## src/rtl/fmc_i2c_pkg.sv

```systemverilog
// Shared types and constants for the FMC CPLD command sequencer: FSM state
// encoding, command table entry layout, CPLD register map and default table.
package fmc_i2c_pkg;

  typedef enum logic [2:0] {
    ST_IDLE     = 3'd0,
    ST_ISSUE    = 3'd1,
    ST_WAIT_RSP = 3'd2,
    ST_BACKOFF  = 3'd3,
    ST_FINISH   = 3'd4
  } seq_state_e;

  // One register write: target register and the byte written to it.
  typedef struct packed {
    logic [7:0] reg_addr;
    logic [7:0] data;
  } cmd_entry_t;

  localparam logic [6:0] CLPD_ADDR     = 7'b0111110;
  localparam logic [7:0] CLPD_CTRL_REG = 8'h02;
  localparam logic [7:0] CLPD_LED4_ON  = 8'h01;

  localparam int DEF_TABLE_LEN = 4;

  // Power-up write list, index 0 is written first. Listed here from index 3
  // down to index 0 because this is a packed concatenation.
  localparam cmd_entry_t [DEF_TABLE_LEN-1:0] DEF_TABLE = {
    {CLPD_CTRL_REG, CLPD_LED4_ON},
    {8'h04,         8'h00},
    {8'h03,         8'h00},
    {CLPD_CTRL_REG, CLPD_LED4_ON}
  };

  // Counter/index width that stays at least one bit for degenerate sizes.
  function automatic int idx_width(input int n);
    return (n > 1) ? $clog2(n) : 1;
  endfunction

endpackage

```

## src/rtl/fmc_cpld_cmd_rom.sv

```systemverilog
// Combinational lookup of the register-write table. Indices beyond the
// default table (only possible with NUM_CMDS > DEF_TABLE_LEN) read as zero.
module fmc_cpld_cmd_rom
  import fmc_i2c_pkg::*;
#(
  parameter int NUM_CMDS = 4,
  parameter int IDX_W    = 2
) (
  input  logic [IDX_W-1:0] idx_i,
  output cmd_entry_t       entry_o
);

  // Decode the index against the package table.
  always_comb begin
    entry_o = '0;
    for (int i = 0; i < DEF_TABLE_LEN; i++) begin
      if ((i < NUM_CMDS) && (idx_i == IDX_W'(i))) begin
        entry_o = DEF_TABLE[i];
      end
    end
  end

endmodule

```

## src/rtl/fmc_cpld_cmd_sequencer.sv

```systemverilog
// Walks the CPLD register-write table over an I2C command/response
// handshake, retrying NACKed entries after a fixed backoff and flagging the
// first entry that runs out of retries.
module fmc_cpld_cmd_sequencer
  import fmc_i2c_pkg::*;
#(
  parameter int         NUM_CMDS    = 4,
  parameter int         MAX_RETRY   = 3,
  parameter int         BACKOFF_CYC = 1000,
  parameter logic [6:0] DEV_ADDR    = CLPD_ADDR,
  localparam int        IDX_W       = idx_width(NUM_CMDS)
) (
  input  logic             CLK,
  input  logic             reset,
  input  logic             start,
  output logic             busy,
  output logic             done,
  output logic             error,
  output logic [IDX_W-1:0] err_idx,
  output logic             cmd_valid,
  input  logic             cmd_ready,
  output logic [6:0]       cmd_dev_addr,
  output logic [7:0]       cmd_reg,
  output logic [7:0]       cmd_data,
  input  logic             rsp_valid,
  input  logic             rsp_nack
);

  localparam int RETRY_W = idx_width(MAX_RETRY + 1);
  localparam int BO_W    = idx_width(BACKOFF_CYC);

  localparam logic [IDX_W-1:0]   LAST_IDX  = IDX_W'(NUM_CMDS - 1);
  localparam logic [RETRY_W-1:0] RETRY_MAX = RETRY_W'(MAX_RETRY);
  // Counter runs load..0 inclusive, so BACKOFF_CYC cycles are spent waiting.
  localparam logic [BO_W-1:0]    BO_LOAD   = BO_W'((BACKOFF_CYC > 0) ? BACKOFF_CYC - 1 : 0);

  seq_state_e         state_q;
  logic [IDX_W-1:0]   idx_q;
  logic [IDX_W-1:0]   idx_d;
  logic [RETRY_W-1:0] retry_q;
  logic [BO_W-1:0]    backoff_q;
  logic               busy_q;
  logic               done_q;
  logic               error_q;
  logic [IDX_W-1:0]   err_idx_q;
  logic               cmd_valid_q;
  logic [6:0]         cmd_dev_addr_q;
  logic [7:0]         cmd_reg_q;
  logic [7:0]         cmd_data_q;
  cmd_entry_t         rom_entry;

  // Next table index; the ROM is addressed with it so the payload register
  // can be loaded on the same edge that enters ISSUE.
  always_comb begin
    idx_d = idx_q;
    case (state_q)
      ST_IDLE: begin
        if (start) idx_d = '0;
      end
      ST_WAIT_RSP: begin
        if (rsp_valid && !rsp_nack && (idx_q != LAST_IDX)) idx_d = idx_q + IDX_W'(1);
      end
      default: ;
    endcase
  end

  fmc_cpld_cmd_rom #(
    .NUM_CMDS (NUM_CMDS),
    .IDX_W    (IDX_W)
  ) u_rom (
    .idx_i   (idx_d),
    .entry_o (rom_entry)
  );

  // Sequencer FSM with all outputs registered.
  //   IDLE     | waiting for start, outputs quiet
  //   ISSUE    | cmd_valid high, payload held until cmd_ready
  //   WAIT_RSP | waiting for the controller's ACK/NACK
  //   BACKOFF  | fixed wait after a NACK before reissuing the same entry
  //   FINISH   | one-cycle done pulse, busy drops next cycle
  always_ff @(posedge CLK or posedge reset) begin
    if (reset) begin
      state_q        <= ST_IDLE;
      idx_q          <= '0;
      retry_q        <= '0;
      backoff_q      <= '0;
      busy_q         <= 1'b0;
      done_q         <= 1'b0;
      error_q        <= 1'b0;
      err_idx_q      <= '0;
      cmd_valid_q    <= 1'b0;
      cmd_dev_addr_q <= '0;
      cmd_reg_q      <= '0;
      cmd_data_q     <= '0;
    end else begin
      idx_q  <= idx_d;
      done_q <= 1'b0;
      case (state_q)
        ST_IDLE: begin
          if (start) begin
            state_q        <= ST_ISSUE;
            retry_q        <= '0;
            backoff_q      <= '0;
            busy_q         <= 1'b1;
            error_q        <= 1'b0;
            err_idx_q      <= '0;
            cmd_valid_q    <= 1'b1;
            cmd_dev_addr_q <= DEV_ADDR;
            cmd_reg_q      <= rom_entry.reg_addr;
            cmd_data_q     <= rom_entry.data;
          end
        end
        ST_ISSUE: begin
          if (cmd_ready) begin
            cmd_valid_q <= 1'b0;
            state_q     <= ST_WAIT_RSP;
          end
        end
        ST_WAIT_RSP: begin
          if (rsp_valid) begin
            if (!rsp_nack) begin
              if (idx_q == LAST_IDX) begin
                state_q <= ST_FINISH;
                done_q  <= 1'b1;
              end else begin
                retry_q        <= '0;
                state_q        <= ST_ISSUE;
                cmd_valid_q    <= 1'b1;
                cmd_dev_addr_q <= DEV_ADDR;
                cmd_reg_q      <= rom_entry.reg_addr;
                cmd_data_q     <= rom_entry.data;
              end
            end else if (retry_q < RETRY_MAX) begin
              retry_q   <= retry_q + RETRY_W'(1);
              backoff_q <= BO_LOAD;
              state_q   <= ST_BACKOFF;
            end else begin
              error_q   <= 1'b1;
              err_idx_q <= idx_q;
              state_q   <= ST_FINISH;
              done_q    <= 1'b1;
            end
          end
        end
        ST_BACKOFF: begin
          if (backoff_q == '0) begin
            state_q        <= ST_ISSUE;
            cmd_valid_q    <= 1'b1;
            cmd_dev_addr_q <= DEV_ADDR;
            cmd_reg_q      <= rom_entry.reg_addr;
            cmd_data_q     <= rom_entry.data;
          end else begin
            backoff_q <= backoff_q - BO_W'(1);
          end
        end
        ST_FINISH: begin
          busy_q  <= 1'b0;
          state_q <= ST_IDLE;
        end
        default: begin
          state_q <= ST_IDLE;
        end
      endcase
    end
  end

  assign busy         = busy_q;
  assign done         = done_q;
  assign error        = error_q;
  assign err_idx      = err_idx_q;
  assign cmd_valid    = cmd_valid_q;
  assign cmd_dev_addr = cmd_dev_addr_q;
  assign cmd_reg      = cmd_reg_q;
  assign cmd_data     = cmd_data_q;

endmodule

```

## config.mk

```make
export PLATFORM = ihp-sg13g2
export DESIGN_NAME = fmc_cpld_cmd_sequencer
export DESIGN_NICKNAME = d
export VERILOG_FILES = /design/src/rtl/fmc_i2c_pkg.sv /design/src/rtl/fmc_cpld_cmd_rom.sv /design/src/rtl/fmc_cpld_cmd_sequencer.sv
export SDC_FILE = /design/constraint.sdc
export NUM_CORES = 1
export LEC_CHECK = 0
export ABC_AREA = 0
export BUFFER_PORTS_ARGS = -buffer_cell sg13g2_buf_2
export CAP_MARGIN = 20
export CELL_PAD_IN_SITES_DETAIL_PLACEMENT = 1
export CELL_PAD_IN_SITES_GLOBAL_PLACEMENT = 1
export CORE_UTILIZATION = 47
export CTS_BUF_LIST = sg13g2_buf_16
export CTS_CLUSTER_SIZE = 8
export DETAILED_ROUTE_END_ITERATION = 12
export PLACE_DENSITY_LB_ADDON = 0.15
export SKIP_LAST_GASP = 1
export SYNTH_ARGS = -nofsm -noshare
export SYNTH_HDL_FRONTEND = slang
export SYNTH_SLANG_ARGS = --single-unit
export TNS_END_PERCENT = 20
```

## constraint.sdc

```tcl
create_clock -name CLK -period 3 [get_ports CLK]
set_input_delay 0.6 -clock CLK [delete_from_list [all_inputs] [get_ports CLK]]
set_output_delay 0.6 -clock CLK [all_outputs]
set_load 0.03 [all_outputs]
```

## ihp-sg13g2_excerpts/config.mk

```make
# Some lines of ihp-sg13g2/config.mk
# A value set with ?= is a default, which the design's own settings replace.
export DONT_USE_CELLS += \
sg13g2_lgcp_1 \
sg13g2_sighold \
sg13g2_slgcp_1 \
sg13g2_dfrbp_2
export IO_PLACER_V ?= Metal2
export IO_PLACER_H ?= Metal3
export CORE_MARGIN ?= 17.5
export PLACE_DENSITY ?= 0.65
export MIN_ROUTING_LAYER    ?= Metal2
export MAX_ROUTING_LAYER    ?= Metal5
```

## ihp-sg13g2_excerpts/tech.lef

```lef
# Some lines of ihp-sg13g2/lef/sg13g2_tech.lef
LAYER Metal2
  TYPE ROUTING ;
  DIRECTION VERTICAL ;
  PITCH 0.48 ;
  WIDTH 0.20 ;
END Metal2
LAYER Metal3
  TYPE ROUTING ;
  DIRECTION HORIZONTAL ;
  PITCH 0.42 ;
  WIDTH 0.20 ;
END Metal3
LAYER Metal4
  TYPE ROUTING ;
  DIRECTION VERTICAL ;
  PITCH 0.48 ;
  WIDTH 0.20 ;
END Metal4
LAYER Metal5
  TYPE ROUTING ;
  DIRECTION HORIZONTAL ;
  PITCH 0.42 ;
  WIDTH 0.20 ;
END Metal5
# Some lines of ihp-sg13g2/lef/sg13g2_stdcell.lef
SITE CoreSite
  CLASS CORE ;
  SIZE 0.48 BY 3.78 ;
END CoreSite
```

## ihp-sg13g2_excerpts/setRC.tcl

```tcl
# Some lines of ihp-sg13g2/setRC.tcl
# Resistance in kohm and capacitance in pF, per um of wire. Final timing uses extracted values instead.
set_layer_rc -layer Metal2 -resistance 2.53519E-03 -capacitance 1.69121E-04
set_layer_rc -layer Metal3 -resistance 1.54329E-03 -capacitance 1.82832E-04
set_layer_rc -layer Metal4 -resistance 6.31424E-04 -capacitance 1.66454E-04
set_layer_rc -layer Metal5 -resistance 6.84051E-04 -capacitance 8.57431E-05
set_wire_rc -signal -resistance 2.07259E-03 -capacitance 1.73072E-04
set_wire_rc -clock -resistance 2.48603E-03 -capacitance 1.44812E-04
```

## ihp-sg13g2_excerpts/cells.lib

```liberty
/* Excerpt of the cell library that the flow read, with its values unchanged. It holds, for a
   selection of cell families, the type with the most instances after synthesis of the first run. It
   also covers part of the worst setup path after synthesis of the first run. Some of that path's
   arcs have their delay table, with only the index points near the path's slews and loads. Further
   tables are examples, with their first few index points only. Everything else is left out. */
/* ihp-sg13g2/lib/sg13g2_stdcell_typ_1p20V_25C.lib */
library (sg13g2_stdcell_typ_1p20V_25C) {
  delay_model : table_lookup;
  capacitive_load_unit (1,pf);
  leakage_power_unit : "1pW";
  time_unit : "1ns";
  voltage_unit : "1V";
  nom_temperature : 25;
  nom_voltage : 1.2;
  operating_conditions (sg13g2_stdcell_typ_1p20V_25C) {
    process : 1;
    temperature : 25;
    voltage : 1.2;
  }
  power_lut_template (POWER_7x7ds1) {
    variable_1 : input_transition_time;
    variable_2 : total_output_net_capacitance;
  }
  lu_table_template (TIMING_DELAY_7x7ds1) {
    variable_1 : input_net_transition;
    variable_2 : total_output_net_capacitance;
  }
  power_lut_template (passive_POWER_7x1ds1) {
    variable_1 : input_transition_time;
  }
  cell (sg13g2_buf_1) {
    area : 7.2576;
    cell_leakage_power : 110.317;
    pin (X) {
      direction : "output";
      function : "A";
      internal_power () {
        related_pin : "A";
        rise_power (POWER_7x7ds1) {
          index_1 ("0.0186, 0.0966, 0.174");
          index_2 ("0.001, 0.0234, 0.039");
          values ( \
            "0.00571442, 0.00612442, 0.00611389", \
            "0.00544305, 0.00577911, 0.00585591", \
            "0.00548104, 0.00572757, 0.00573619" \
          );
        }
      }
    }
    pin (A) {
      direction : "input";
      capacitance : 0.00226339;
    }
  }
  cell (sg13g2_buf_2) {
    area : 9.072;
    pin (X) {
      direction : "output";
      function : "A";
      timing () {
        related_pin : "A";
        timing_sense : positive_unate;
        timing_type : combinational;
        cell_fall (TIMING_DELAY_7x7ds1) {
          index_1 ("0.0186, 0.0966");
          index_2 ("0.001, 0.0468, 0.078");
          values ( \
            "0.0610477, 0.122568, 0.157706", \
            "0.0973287, 0.160149, 0.195372" \
          );
        }
      }
    }
    pin (A) {
      direction : "input";
      capacitance : 0.00261926;
    }
  }
  cell (sg13g2_dfrbpq_1) {
    area : 48.9888;
    cell_leakage_power : 510.516;
    pin (Q) {
      direction : "output";
      function : "IQ";
    }
    pin (CLK) {
      direction : "input";
      capacitance : 0.00276968;
      internal_power () {
        rise_power (passive_POWER_7x1ds1) {
          index_1 ("0.0186, 0.0966");
          values ( \
            "0.0110468, 0.0106605" \
          );
        }
      }
    }
    pin (D) {
      direction : "input";
      capacitance : 0.00141962;
    }
    pin (RESET_B) {
      direction : "input";
      capacitance : 0.00508666;
    }
    ff (IQ,IQN) {
      clear : "RESET_B'";
      clocked_on : "CLK";
      next_state : "D";
    }
  }
  cell (sg13g2_inv_1) {
    area : 5.4432;
    cell_leakage_power : 63.0032;
    pin (Y) {
      direction : "output";
      function : "!(A)";
    }
    pin (A) {
      direction : "input";
      capacitance : 0.00286745;
    }
  }
  cell (sg13g2_mux2_1) {
    area : 18.144;
    pin (X) {
      direction : "output";
      function : "(!S*A0)+(S*A1)";
      timing () {
        related_pin : "A0";
        timing_sense : positive_unate;
        timing_type : combinational;
        cell_fall (TIMING_DELAY_7x7ds1) {
          index_1 ("0.0186, 0.0966");
          index_2 ("0.001, 0.0234");
          values ( \
            "0.0971854, 0.171616", \
            "0.128783, 0.204304" \
          );
        }
      }
    }
    pin (A0) {
      direction : "input";
      capacitance : 0.00278055;
    }
    pin (A1) {
      direction : "input";
      capacitance : 0.00288461;
    }
    pin (S) {
      direction : "input";
      capacitance : 0.00505031;
    }
  }
  cell (sg13g2_nand2_1) {
    area : 7.2576;
    cell_leakage_power : 81.2456;
    pin (Y) {
      direction : "output";
      function : "!(A*B)";
    }
    pin (A) {
      direction : "input";
      capacitance : 0.00288593;
    }
    pin (B) {
      direction : "input";
      capacitance : 0.00297812;
    }
  }
  cell (sg13g2_nand3_1) {
    area : 9.072;
    pin (Y) {
      direction : "output";
      function : "!(A*B*C)";
      timing () {
        related_pin : "C";
        timing_sense : negative_unate;
        timing_type : combinational;
        cell_fall (TIMING_DELAY_7x7ds1) {
          index_1 ("0.174, 0.3294, 0.6408");
          index_2 ("0.001, 0.0234");
          values ( \
            "0.099889, 0.250183", \
            "0.123249, 0.295429", \
            "0.153729, 0.37037" \
          );
        }
      }
    }
    pin (A) {
      direction : "input";
      capacitance : 0.00287977;
    }
    pin (B) {
      direction : "input";
      capacitance : 0.00300949;
    }
    pin (C) {
      direction : "input";
      capacitance : 0.00297917;
    }
  }
  cell (sg13g2_nor2b_1) {
    area : 9.072;
    pin (Y) {
      direction : "output";
      function : "!(A+!B_N)";
      timing () {
        related_pin : "B_N";
        timing_sense : positive_unate;
        timing_type : combinational;
        cell_fall (TIMING_DELAY_7x7ds1) {
          index_1 ("0.0186, 0.0966, 0.174");
          index_2 ("0.001, 0.0234");
          values ( \
            "0.0589287, 0.112919", \
            "0.0923238, 0.147495", \
            "0.113054, 0.169206" \
          );
        }
      }
    }
    pin (A) {
      direction : "input";
      capacitance : 0.00292348;
    }
    pin (B_N) {
      direction : "input";
      capacitance : 0.00226593;
    }
  }
  cell (sg13g2_nor4_1) {
    area : 10.8864;
    pin (Y) {
      direction : "output";
      function : "!(A+B+C+D)";
      timing () {
        related_pin : "B";
        timing_sense : negative_unate;
        timing_type : combinational;
        cell_rise (TIMING_DELAY_7x7ds1) {
          index_1 ("0.0186, 0.0966");
          index_2 ("0.001, 0.0234");
          values ( \
            "0.110973, 0.377816", \
            "0.136035, 0.404107" \
          );
        }
      }
    }
    pin (A) {
      direction : "input";
      capacitance : 0.00298675;
    }
    pin (B) {
      direction : "input";
      capacitance : 0.003003;
    }
    pin (C) {
      direction : "input";
      capacitance : 0.00297233;
    }
    pin (D) {
      direction : "input";
      capacitance : 0.00283259;
    }
  }
  cell (sg13g2_o21ai_1) {
    area : 9.072;
    cell_leakage_power : 126.64;
    pin (Y) {
      direction : "output";
      function : "!((A1+A2)*B1)";
    }
    pin (A1) {
      direction : "input";
      capacitance : 0.00337155;
    }
    pin (A2) {
      direction : "input";
      capacitance : 0.0033406;
    }
    pin (B1) {
      direction : "input";
      capacitance : 0.00320963;
    }
  }
}
```

### Word-level counts from Yosys, hierarchy flattened

Cells that the tools add are included.

* word-level logic and storage cells: 121
* register bits after elaboration: 46
* output and inout port bits: 29

* $lt $le $gt $ge: 1
* multiplexer cells: 67
* equality and inequality tests: 21
* add/subtract/negate cells: 3
* reductions and logical operators: 17

Operators with widths (count)
* $mux W8: 10
* $mux W10: 6
* $mux W16: 3
* $pmux W8 S3: 2
* $mux W7: 5
* $pmux W10 S3: 1
* $ne A2 B2 Y1 const B: 11
* $mux W3: 7
* $pmux W7 S3: 1
* $mux W2: 10
* $mux W1: 15
* $pmux W2 S2: 3
* $pmux W3 S4: 1
* $reduce_and A6 Y1: 2
* $logic_not A10 Y1: 1
* $reduce_and A5 Y1: 2
* $sub A10 B1 Y10 const B: 1
* $reduce_and A7 Y1: 1
* $eq A2 B2 Y1 const B: 3
* $eq A3 B2 Y1 const B: 2
* $ne A3 B3 Y1 const B: 2
* $add A2 B1 Y2 const B: 2
* $pmux W1 S2: 2
* $pmux W1 S4: 1
* other kinds (13): 15

### Logic depth before layout (Yosys ltp)

Gate-level depths: netlist of the first run.

* word-level depth: 14
* gate-level depth with buffers: 7
* mapped depth without buffers: 5

### Cells and area by module

From an unflattened synthesis of the first run, not the netlist that was laid out.

* cell total of the unflattened synthesis: 222
* area, all modules: 3831.9 sq um

Modules (own cells, without submodules)
* fmc_cpld_cmd_sequencer: instances 1, cells an instance 205, sequential area each 1959.6 sq um, area an instance 3695.9 sq um
* fmc_cpld_cmd_rom: instances 1, cells an instance 17, sequential area each 0.0 sq um, area an instance 136.1 sq um

### Worst setup path after synthesis of the first run

Ideal clock, no wire load.

* kind: input port to flip-flop
* start: in rsp_nack
* end: reg cmd_reg_q[1], in the netlist cmd_reg[1]
* data required time: 2878 ps
* setup time: 122 ps
* arrival: 1402 ps
* buffers on the path: 1
* path slack: 1476 ps
* stages: 5
* cell sequence: buf_2 -> nor4_1 -> nand3_1 -> nor2b_1 -> mux2_1

* longest elaborated chain between the ends: 14
* elaborated cells on any way between the ends: 21
* those cells by class: 4 x eq/ne; 12 x mux; 5 x reduce/logical

Ends and longest elaborated chain
* start: declaration: RTL line fmc_cpld_cmd_sequencer.sv:26 `input logic rsp_nack`
* $logic_not A1 Y1
* $logic_and A1 B1 Y1 (2 in a row): RTL line fmc_cpld_cmd_sequencer.sv:61 `if (rsp_valid && !rsp_nack && (idx_q != LAST_IDX)) idx_d = idx_q + IDX_W'(1);`
* $mux W2: RTL line fmc_cpld_cmd_sequencer.sv:61
* $pmux W2 S2: RTL line fmc_cpld_cmd_sequencer.sv:56 `case (state_q)`
* $logic_not A2 Y1: RTL line fmc_cpld_cmd_rom.sv:17 `if ((i < NUM_CMDS) && (idx_i == IDX_W'(i))) begin`
* $mux W10: RTL line fmc_cpld_cmd_rom.sv:17
* $mux W16 (3 in a row): RTL line fmc_cpld_cmd_rom.sv:17
* $mux W8: RTL line fmc_cpld_cmd_sequencer.sv:122 `if (idx_q == LAST_IDX) begin`
* $mux W8: RTL line fmc_cpld_cmd_sequencer.sv:121 `if (!rsp_nack) begin`
* $mux W8: RTL line fmc_cpld_cmd_sequencer.sv:120 `if (rsp_valid) begin`
* $pmux W8 S3: RTL line fmc_cpld_cmd_sequencer.sv:98 `case (state_q)`
* end signal: assignment: RTL line fmc_cpld_cmd_sequencer.sv:109 `cmd_reg_q <= rom_entry.reg_addr;`
* end signal: assignment: RTL line fmc_cpld_cmd_sequencer.sv:130 `cmd_reg_q <= rom_entry.reg_addr;`
* end signal: assignment: RTL line fmc_cpld_cmd_sequencer.sv:150 `cmd_reg_q <= rom_entry.reg_addr;`
* end: declaration: RTL line fmc_cpld_cmd_sequencer.sv:48 `logic [7:0] cmd_reg_q;`

Parallel ways exist; a longest one is shown, timed or not. The select of a mux whose other input is x is not followed.
A chain may end at the register's enable or synchronous reset.

### Worst setup path after layout of the first run

* start: in start
* end: reg backoff_q[1]

* longest elaborated chain between the ends: 2

Ends and longest elaborated chain
* start: declaration: RTL line fmc_cpld_cmd_sequencer.sv:15 `input logic start,`
* $ne A2 B2 Y1 (no line)
* $reduce_and A6 Y1 (no line)
* end signal: assignment: RTL line fmc_cpld_cmd_sequencer.sv:153 `backoff_q <= backoff_q - BO_W'(1);`
* end: declaration: RTL line fmc_cpld_cmd_sequencer.sv:41 `logic [BO_W-1:0] backoff_q;`

Every way passes these cells.

### Cells and area after synthesis of the first run, for the excerpt's cell types

Instances and area
* dfrbpq_1: count 28, area of all instances 1371.7 sq um
* buf_1: count 22, area of all instances 159.7 sq um
* inv_1: count 17, area of all instances 92.5 sq um
* nand2_1: count 16, area of all instances 116.1 sq um
* o21ai_1: count 13, area of all instances 117.9 sq um
* mux2_1: count 10, area of all instances 181.4 sq um
* nor4_1: count 7, area of all instances 76.2 sq um
* nand3_1: count 6, area of all instances 54.4 sq um
* buf_2: count 2, area of all instances 18.1 sq um
* nor2b_1: count 2, area of all instances 18.1 sq um
* types not in the excerpt (22): count 77, area of all instances 805.3 sq um
* total: count 200, area of all instances 3011.6 sq um

### Worst setup path after synthesis of the first run, arc by arc

Ideal clock, no wire load.

* kind: input port to flip-flop
* input arrival: 0.6000 ns

Arc by arc
* buf_2: pins A -> X, transitions fall -> fall, input slew 0.0000 ns, load capacitance 0.0257 pF, cell delay 0.0855 ns
* nor4_1: pins B -> Y, transitions fall -> rise, input slew 0.0511 ns, load capacitance 0.0198 pF, cell delay 0.3462 ns
* nand3_1: pins C -> Y, transitions rise -> fall, input slew 0.3852 ns, load capacitance 0.0051 pF, cell delay 0.1620 ns
* nor2b_1: pins B_N -> Y, transitions fall -> fall, input slew 0.1011 ns, load capacitance 0.0027 pF, cell delay 0.0978 ns
* mux2_1: pins A0 -> X, transitions fall -> fall, input slew 0.0473 ns, load capacitance 0.0014 pF, cell delay 0.1102 ns

* arrival: 1.4017 ns
* data required time: 2.8776 ns
* path slack: 1.4759 ns

==> results of run 1 <==
==> how the worst max path moves through the flow <==
stage	to	slack [ns]	cells after the start
floorplan	cmd_reg[1]	1.48	5
global placement	cmd_reg[1]	1.34	6
detailed placement	backoff_q[1]	1.25	6
CTS	backoff_q[1]	1.39	6
global route	backoff_q[1]	1.29	6
finish	backoff_q[1]	1.38	6
==> worst max-delay path, stage by stage <==
cell and delay [ns]:
sg13g2_buf_2 0.08, sg13g2_nor2b_1 0.14, sg13g2_a22oi_1 0.17, sg13g2_a21oi_2 0.19, sg13g2_o21ai_1 0.21, sg13g2_a221oi_1 0.21
==> final cells by class <==
type	count	area (um^2)
Fill cell	424	2650
Sequential cell	28	1370
Inverter	17	92.5
Multi-Input combinational cell	128	1320
Clock buffer	5	227
Tie cell	14	102
Timing Repair Buffer	30	254
==> logic make-up after synthesis <==
| group | after synthesis |
|---|---|
| mux | 10 |
| flops | 28 |
| xor+xnor | 1 |
| other cells | 1 |
| buf+inv | 43 |
| simple gates | 74 |
| compound gates | 43 |
==> metrics by stage <==
stage	power, W	cell area (um^2)	cells	util (%)	worst slack, ns
floorplan	0.00120	3110	213	-	1.48
global placement	0.00132	3140	217	52.2	1.34
detailed placement	0.00134	3140	217	52.2	1.25
CTS	0.00170	3370	222	56.0	1.39
global route	0.00179	3370	222	56.0	1.29
finish	0.00170	3370	222	56.0	1.38
==> placed cells by master (no fill, tap or decap) <==
cell type,count
sg13g2_dfrbpq_1,28
sg13g2_buf_2,20
sg13g2_inv_1,17
sg13g2_nand2_1,16
sg13g2_tielo,14
sg13g2_nor2_1,13
sg13g2_o21ai_1,13
sg13g2_a21oi_1,11
sg13g2_mux2_1,10
sg13g2_buf_1,10
sg13g2_a22oi_1,8
sg13g2_nor4_1,7
sg13g2_and2_1,6
sg13g2_nor3_1,6
sg13g2_nand3_1,6
sg13g2_a221oi_1,6
sg13g2_nand2b_1,5
sg13g2_buf_16,5
sg13g2_a21o_1,4
sg13g2_nor2_2,2
sg13g2_nor2b_1,2
sg13g2_or2_1,2
sg13g2_and4_1,2
sg13g2_and3_1,2
sg13g2_xnor2_1,1
sg13g2_nor2b_2,1
sg13g2_nor3_2,1
sg13g2_or3_1,1
sg13g2_a21oi_2,1
sg13g2_nand4_1,1
sg13g2_or2_2,1
==> power by group through the flow <==
stage,clock network [W],registers [W],logic [W]
2_1_floorplan,0,0.000778,0.000425
3_3_place_gp,0,0.000766,0.000550
3_5_place_dp,0,0.000773,0.000571
4_1_cts,0.000350,0.000770,0.000577
5_1_grt,0.000362,0.000785,0.000638
6_report,0.000348,0.000769,0.000580
==> metal layers <==
metal   vias to the layer above  global-route usage (%)  wire, um
Metal1                      732                       -         -
Metal2                      653                    16.7      3280
Metal3                       41                    9.96      2580
Metal4                        0                  0.0733       186
Metal5                        -                       0         0
==> metrics, run 1 <==
full die area=13,200 um^2; max-cap viol count=0; Combinational Power Share=34.2%; start point of the worst min-delay path=busy; worst endpoint data arrival time=1.60 ns; synthesized-area fraction occupied by and/or/nand/nor cells=22.3%; number of buffers inserted during clock tree synthesis=5; top cell type's share of synthesized area=45.5%; clock tree from TritonCTS=built; post-synthesis instance area=3010 um^2; class of the worst hold path=reg -> reg; r2r endpoint=backoff_q[1]; DP Wirelength=4.81 mm; multiplexer share of the synthesized area=6.02%; number of antenna repair diodes=0; setup slack, reg-to-reg=1.56 ns; critical register-to-register path startpoint=state_q[0]; DR vias=1,426; Initial Utilization=50.0%; cell leakage power=159 nW; area fraction in compound gates after synthesis=15.2%; critical path startpoint category=input pin; clk root buf=sg13g2_buf_16; sequential-to-total area share from yosys stat=45.5%; synthesized-area fraction occupied by xor and xnor cells=0.482%; fraction of layout cells with a size suffix above 1=14.0%; synth unique cells=32; Synth Warn #=1; achievable frequency=618 MHz; number of antenna violations at the first check in global routing=0; Die Width=115 um; synthesized area per cell=15.1 um^2; most frequent cells after synthesis=sg13g2_dfrbpq_1 (28), sg13g2_buf_1 (22), sg13g2_inv_1 (17); number of top-level design ports=35; post-synthesis register bit count=28; Well Taps=0; worst hold stages=2; slew at the pin closest to its max-slew limit=0.565 ns; clk_skew=0.000913 ns; cells taking the most area after synthesis=sg13g2_dfrbpq_1 (46%), sg13g2_mux2_1 (6.0%), sg13g2_buf_1 (5.3%); placeable core region=6020 um^2; largest net degree at the start of global routing=9; Sequential Power Share=45.3%; count of nets after finishing=230; cell type contributing the most total cell area after synthesis=sg13g2_dfrbpq_1; part of the cycle the worst path needs=53.9%; total internal power=0.00116 W; source of the critical timing path=start; setup tns final=0 ns; number of sinks handled by clock tree synthesis=28; hold slack=0.291 ns; switching portion of total power=31.8%; CTS-repair resized insts=0; largest family of logic cells by synthesized area=simple AND/OR/NAND/NOR gates; setup repair after global routing missed its margin=false; clock buffer depth=2; Area Growth Syn to Fin=11.9%; category of the most critical setup path=in -> reg; deepest level of the CTS H-tree=2; maximum fanout along the worst path=7; number of core rows=20; total gr overflow=0; synthesized instance count=200; path depth of the worst reg2reg path=6; Final Max Tran Viols=0; clock group share of total power=20.5%; worst-skew pair later-pin latency=0.13 ns; vias in the first global route=1,503; count of final hold-check violations=0; Cell Pwr Density=504 nW/um^2; max reg flops=10; nature of the critical path endpoint=register; final estimated routing congestion in global placement=0.480; first drt pass iteration count=4; average wire length per cell after detail routing=27.3 um; run status=completed; worst slew slack as a fraction of its limit=77.5%; Setup Fix Bufs, Post-CTS=0; final setup violation count=0; peak ir drop on the vdd network=0.00251 V; wirelength, routed=6.05 mm; Buffers on Ports=20; Die Y-Extent=115 um; time the worst path needs with I/O delays and setup=1.62 ns; Total GRT Usage=6.49%; number of vias per cell after detailed routing=6.42; post-detailed-route DRC marker count=0; number of max-fanout violations in the final report=0; data required time of the worst path=2.98 ns; most frequently used cell type in the post-synthesis netlist=sg13g2_dfrbpq_1; number of violations reported at the end of detailed-routing iteration 0=117; DRT antenna net count=0; clock-pin slew on the worst setup and hold paths=0.02 ns; global-route wire length before repair=9.56 mm; number of buffers added to fix hold violations after cts=0; power spent charging and discharging nets=0.000540 W; leading register cell type out of synthesis=sg13g2_dfrbpq_1; Worst Hold End=busy
No activity file was read; power rests on OpenSTA's default activity.
==> inputs of run 2 (changes only) <==
--- a/config.mk
+++ b/config.mk
@@ -10,7 +10,7 @@
 export CAP_MARGIN = 20
 export CELL_PAD_IN_SITES_DETAIL_PLACEMENT = 1
 export CELL_PAD_IN_SITES_GLOBAL_PLACEMENT = 1
-export CORE_UTILIZATION = 47
+export CORE_UTILIZATION = 43
 export CTS_BUF_LIST = sg13g2_buf_16
 export CTS_CLUSTER_SIZE = 8
 export DETAILED_ROUTE_END_ITERATION = 12
==> constraint.sdc (replaced) <==
create_clock -name CLK -period 1.7 [get_ports CLK]
set_input_delay 0.34 -clock CLK [delete_from_list [all_inputs] [get_ports CLK]]
set_output_delay 0.34 -clock CLK [all_outputs]
set_load 0.03 [all_outputs]
==> run 2 against run 1 <==
Effect of this change: die area rose by 6.4%; total power is 76% higher; clock-buffer cell count is the same; clock power increased by 76%; clock skew up 0.00073 ns; critical path depth decreased by 1; routed wire length up 4.6%; non-clock buffer count is 1 higher.
==> metrics, run 2 (synthesis gave the netlist of run 1 again) <==
number of antenna violations at the first check in global routing=0; number of core rows=21; Well Taps=0; slowest library cell on the worst path=sg13g2_dfrbpq_1; number of sinks handled by clock tree synthesis=28; full die area=14,100 um^2; commonest non-fill, non-tap cells in the layout=sg13g2_dfrbpq_1 (28), sg13g2_buf_2 (20), sg13g2_inv_1 (17); placeable core region=6590 um^2; worst slew slack as a fraction of its limit=82.1%; number of vias per cell after detailed routing=6.67; clk_skew=0.00164 ns; nature of the critical path endpoint=register; maximum fanout along the worst path=7; final setup violation count=0; number of buffers added to fix hold violations after cts=0; slew at the pin closest to its max-slew limit=0.448 ns; Die Y-Extent=119 um; run status=completed; worst endpoint data arrival time=1.38 ns; Final Cell Area=3380 um^2; delay of the slowest critical-path stage=0.25 ns; class of the worst hold path=reg -> reg; time the worst path needs with I/O delays and setup=1.40 ns; Initial Utilization=45.7%; number of top-level design ports=35; number of buffers inserted during clock tree synthesis=5; number of max-fanout violations in the final report=0; clock buffer depth=2; critical path startpoint category=register; first drt pass iteration count=4; CTS-repair resized insts=0; overall power=0.00299 W; Buffers on Ports=20; cell leakage power=196 nW; largest net degree at the start of global routing=9; global-route wire length before repair=10.2 mm; average wire length per cell after detail routing=28.4 um; post-detailed-route DRC marker count=0; Setup Fix Bufs, Post-CTS=0; peak ir drop on the vdd network=0.00923 V; wirelength, routed=6.33 mm; worst-skew pair later-pin latency=0.13 ns; leading cell type in the layout, fill and taps excluded=sg13g2_dfrbpq_1; clock tree from TritonCTS=built; max-cap viol count=0; Most Crowded Layer GR=Metal2; setup repair after global routing missed its margin=false; achievable frequency=714 MHz; final core occ=51.3%; deepest level of the CTS H-tree=2; clk root buf=sg13g2_buf_16; Final Max Tran Viols=0; data required time of the worst path=1.68 ns; Cell Pwr Density=886 nW/um^2; count of final hold-check violations=0; number of buffers and inverters on the critical path=0; number of violations reported at the end of detailed-routing iteration 0=110; Post-Place Cell Area=3150 um^2; hold slack=0.298 ns; family of cells with the greatest summed delay on the critical path=compound AO/OA/AOI/OAI gates; GR Metal4 Demand/Resource=0.371%; max reg flops=10; crit-path cells=nor2b_2, a22oi_1, a21oi_2, o21ai_1, a221oi_1; clock-pin slew on the worst setup and hold paths=0.02 ns; part of the cycle the worst path needs=82.4%; category of the most critical setup path=reg -> reg; count of nets after finishing=231; total gr overflow=0; DRT antenna net count=0; setup tns final=0 ns; global routing usage on Metal2=16.8%; vias in the first global route=1,564; number of antenna repair diodes=0; DR vias=1,488; final estimated routing congestion in global placement=0.587; Total GRT Usage=6.49%; Area Growth Syn to Fin=12.2%; Metal3 capacity usage during global routing=9.72%; DP Wirelength=5.00 mm; fraction of layout cells with a size suffix above 1=13.9%; Die Width=119 um
## run 2: cell count changes in the layout (fill, tap and decap cells not counted)
cell,change
sg13g2_buf_1,+1
## run 2: stage by stage
step | instances | setup slack [ns]
2_1_floorplan | 213 | 0.436
5_1_grt | 223 | 0.187
3_3_place_gp | 218 | 0.317
3_5_place_dp | 218 | 0.192
6_report | 223 | 0.299
4_1_cts | 223 | 0.335
## run 2: final cells by class
| cell class | count | area [um^2] |
|---|---|---|
| Timing Repair Buffer | 31 | 261 |
| Multi-Input combinational cell | 128 | 1320 |
| Sequential cell | 28 | 1370 |
| Tie cell | 14 | 102 |
| Inverter | 17 | 92.5 |
| Clock buffer | 5 | 227 |
| Fill cell | 470 | 3210 |
## run 2: worst paths after layout
path	to	depth (start not counted)	from	slack [ns]
min	busy	2	busy	0.30
min in group asynchronous	cmd_data[0]	2	reset	0.52
min reg2reg	busy	2	busy	0.30
max	backoff_q[8]	5	state_q[1]	0.30
max in group asynchronous	backoff_q[0]	3	reset	0.86
max reg2reg	backoff_q[8]	5	state_q[1]	0.30
## run 2: worst reg2reg max path: cells and delay by family, from the launching register on
family             cells  stage delay, ns
AOI/OAI and AO/OA      4            0.79
DFF                    1            0.25
and+or+nand+nor        1            0.20
## run 2: power breakdown
group          total [W]  internal, W  switching [W]
sequential       0.00137      0.00122       0.000149
combinational    0.00102     0.000397       0.000620
clock           0.000612     0.000428       0.000183
total            0.00299      0.00204       0.000952
## run 2: routing by layer
layer	vias to the layer above	wire [um]
Metal5	-	0
Metal4	0	266
Metal3	54	2820
Metal2	704	3240
Metal1	730	-
==> inputs of run 3 (changes only) <==
==> constraint.sdc (replaced) <==
create_clock -name CLK -period 1.42 [get_ports CLK]
set_input_delay 0.284 -clock CLK [delete_from_list [all_inputs] [get_ports CLK]]
set_output_delay 0.284 -clock CLK [all_outputs]
set_load 0.03 [all_outputs]
==> run 3 against run 2 <==
Effect of this change: non-clock buffer count rose by 6; combinational power is 25% higher; die area stayed put; global-route usage is 0.080 points lower; flip-flop and latch count unchanged; setup slack got worse by 0.18 ns; register-to-register slack worse by 0.18 ns; final area is 1.9% higher; routed wire length rose by 0.28%.
==> metrics, run 3 (synthesis gave the netlist of run 1 again) <==
worst-skew pair later-pin latency=0.13 ns; critical path startpoint category=register; number of top-level design ports=35; full die area=14,100 um^2; slowest library cell on the worst path=sg13g2_dfrbpq_1; number of buffers inserted during clock tree synthesis=5; DRT antenna net count=0; number of core rows=21; global-route wire length before repair=10.1 mm; crit-path cells=nor2b_2, a22oi_1, a21oi_2, o21ai_1, buf_4, a221oi_1; Total GRT Usage=6.41%; final setup violation count=0; vias in the first global route=1,533; setup slack, reg-to-reg=0.12 ns; number of antenna violations at the first check in global routing=0; Setup Slack @ Placement=0.0318 ns; clk_skew=0.000867 ns; total gr overflow=0; clock buffer depth=2; class of the worst hold path=reg -> reg; clk root buf=sg13g2_buf_16; peak ir drop on the vdd network=0.00595 V; Die Width=119 um; Well Taps=0; number of vias per cell after detailed routing=6.39; delay of the slowest critical-path stage=0.25 ns; slew at the pin closest to its max-slew limit=0.260 ns; clock tree from TritonCTS=built; maximum fanout along the worst path=7; part of the cycle the worst path needs=91.9%; number of antenna repair diodes=0; data required time of the worst path=1.41 ns; leading cell type in the layout, fill and taps excluded=sg13g2_dfrbpq_1; setup tns final=0 ns; worst slew slack as a fraction of its limit=89.6%; max reg flops=10; cell leakage power=189 nW; placeable core region=6590 um^2; final estimated routing congestion in global placement=0.586; overall power=0.00365 W; first drt pass iteration count=4; final core occ=52.2%; wirelength, routed=6.35 mm; post-detailed-route DRC marker count=0; Buffers on Ports=20; DP Wirelength=5.00 mm; DR vias=1,464; nature of the critical path endpoint=register; hold slack=0.300 ns; deepest level of the CTS H-tree=2; Cell Pwr Density=1060 nW/um^2; number of max-fanout violations in the final report=0; family of cells with the greatest summed delay on the critical path=compound AO/OA/AOI/OAI gates; average wire length per cell after detail routing=27.7 um; number of buffers and inverters on the critical path=1; commonest non-fill, non-tap cells in the layout=sg13g2_dfrbpq_1 (28), sg13g2_buf_2 (21), sg13g2_inv_1 (17); Initial Utilization=45.7%; category of the most critical setup path=reg -> reg; number of sinks handled by clock tree synthesis=28; Area Growth Syn to Fin=14.3%; run status=completed; achievable frequency=767 MHz; count of nets after finishing=237; clock-pin slew on the worst setup and hold paths=0.02 ns; fraction of layout cells with a size suffix above 1=15.3%; largest net degree at the start of global routing=9; number of violations reported at the end of detailed-routing iteration 0=119; number of buffers added to fix hold violations after cts=0; count of final hold-check violations=0; Worst Slack Setup Final=0.116 ns; worst endpoint data arrival time=1.29 ns; Die Y-Extent=119 um; max-cap viol count=0; Final Max Tran Viols=0; time the worst path needs with I/O delays and setup=1.30 ns
## run 3: changes by cell type in the layout (fill, tap and decap cells not counted), sizes merged
cell,previous run,this run
buf,36,42
## run 3: layout make-up
type	instances	area, um^2
clock buffers	5	227
repair buffers	37	314
multi-input cells	128	1340
tie cells	14	102
inverters	17	92.5
flip-flops and latches	28	1370
fillers	466	3150
## run 3: repair_timing
| action | in CTS | in global routing |
|---|---|---|
| setup buffers | 0 | 2 |
| hold endpoints to repair | 0 | 0 |
| endpoints found under the setup margin | 0 | 11 |
| resized for setup | 0 | 2 |
## run 3: worst reg2reg max path, stage by stage (launching register included)
cell and delay (ns):
sg13g2_dfrbpq_1 0.25, sg13g2_nor2b_2 0.20, sg13g2_a22oi_1 0.16, sg13g2_a21oi_2 0.16
sg13g2_o21ai_1 0.13, sg13g2_buf_4 0.12, sg13g2_a221oi_1 0.15
## run 3: stage by stage
step	area (um^2)	cells
2_1_floorplan	3110	213
3_3_place_gp	3180	222
3_5_place_dp	3180	222
4_1_cts	3410	227
5_1_grt	3440	229
6_report	3440	229
## run 3: layer usage
metal / GRT usage [%] / routed length [um]
Metal5: 0 / 0
Metal4: 0.135 / 241
Metal3: 9.77 / 2810
Metal2: 16.6 / 3290
## run 3: final timing paths
| check | start | to | cells past startpoint |
|---|---|---|---|
| max in group asynchronous | reset | backoff_q[1] | 3 |
| max reg2reg | state_q[1] | backoff_q[1] | 6 |
| min | busy | busy | 2 |
| min in group asynchronous | reset | err_idx[0] | 2 |
| min reg2reg | busy | busy | 2 |
| max | state_q[1] | backoff_q[1] | 6 |
## run 3: report_power, final
group | total (W) | internal [W] | switching, W
sequential | 0.00163 | 0.00146 | 0.000171
combinational | 0.00128 | 0.000519 | 0.000762
clock | 0.000737 | 0.000513 | 0.000224
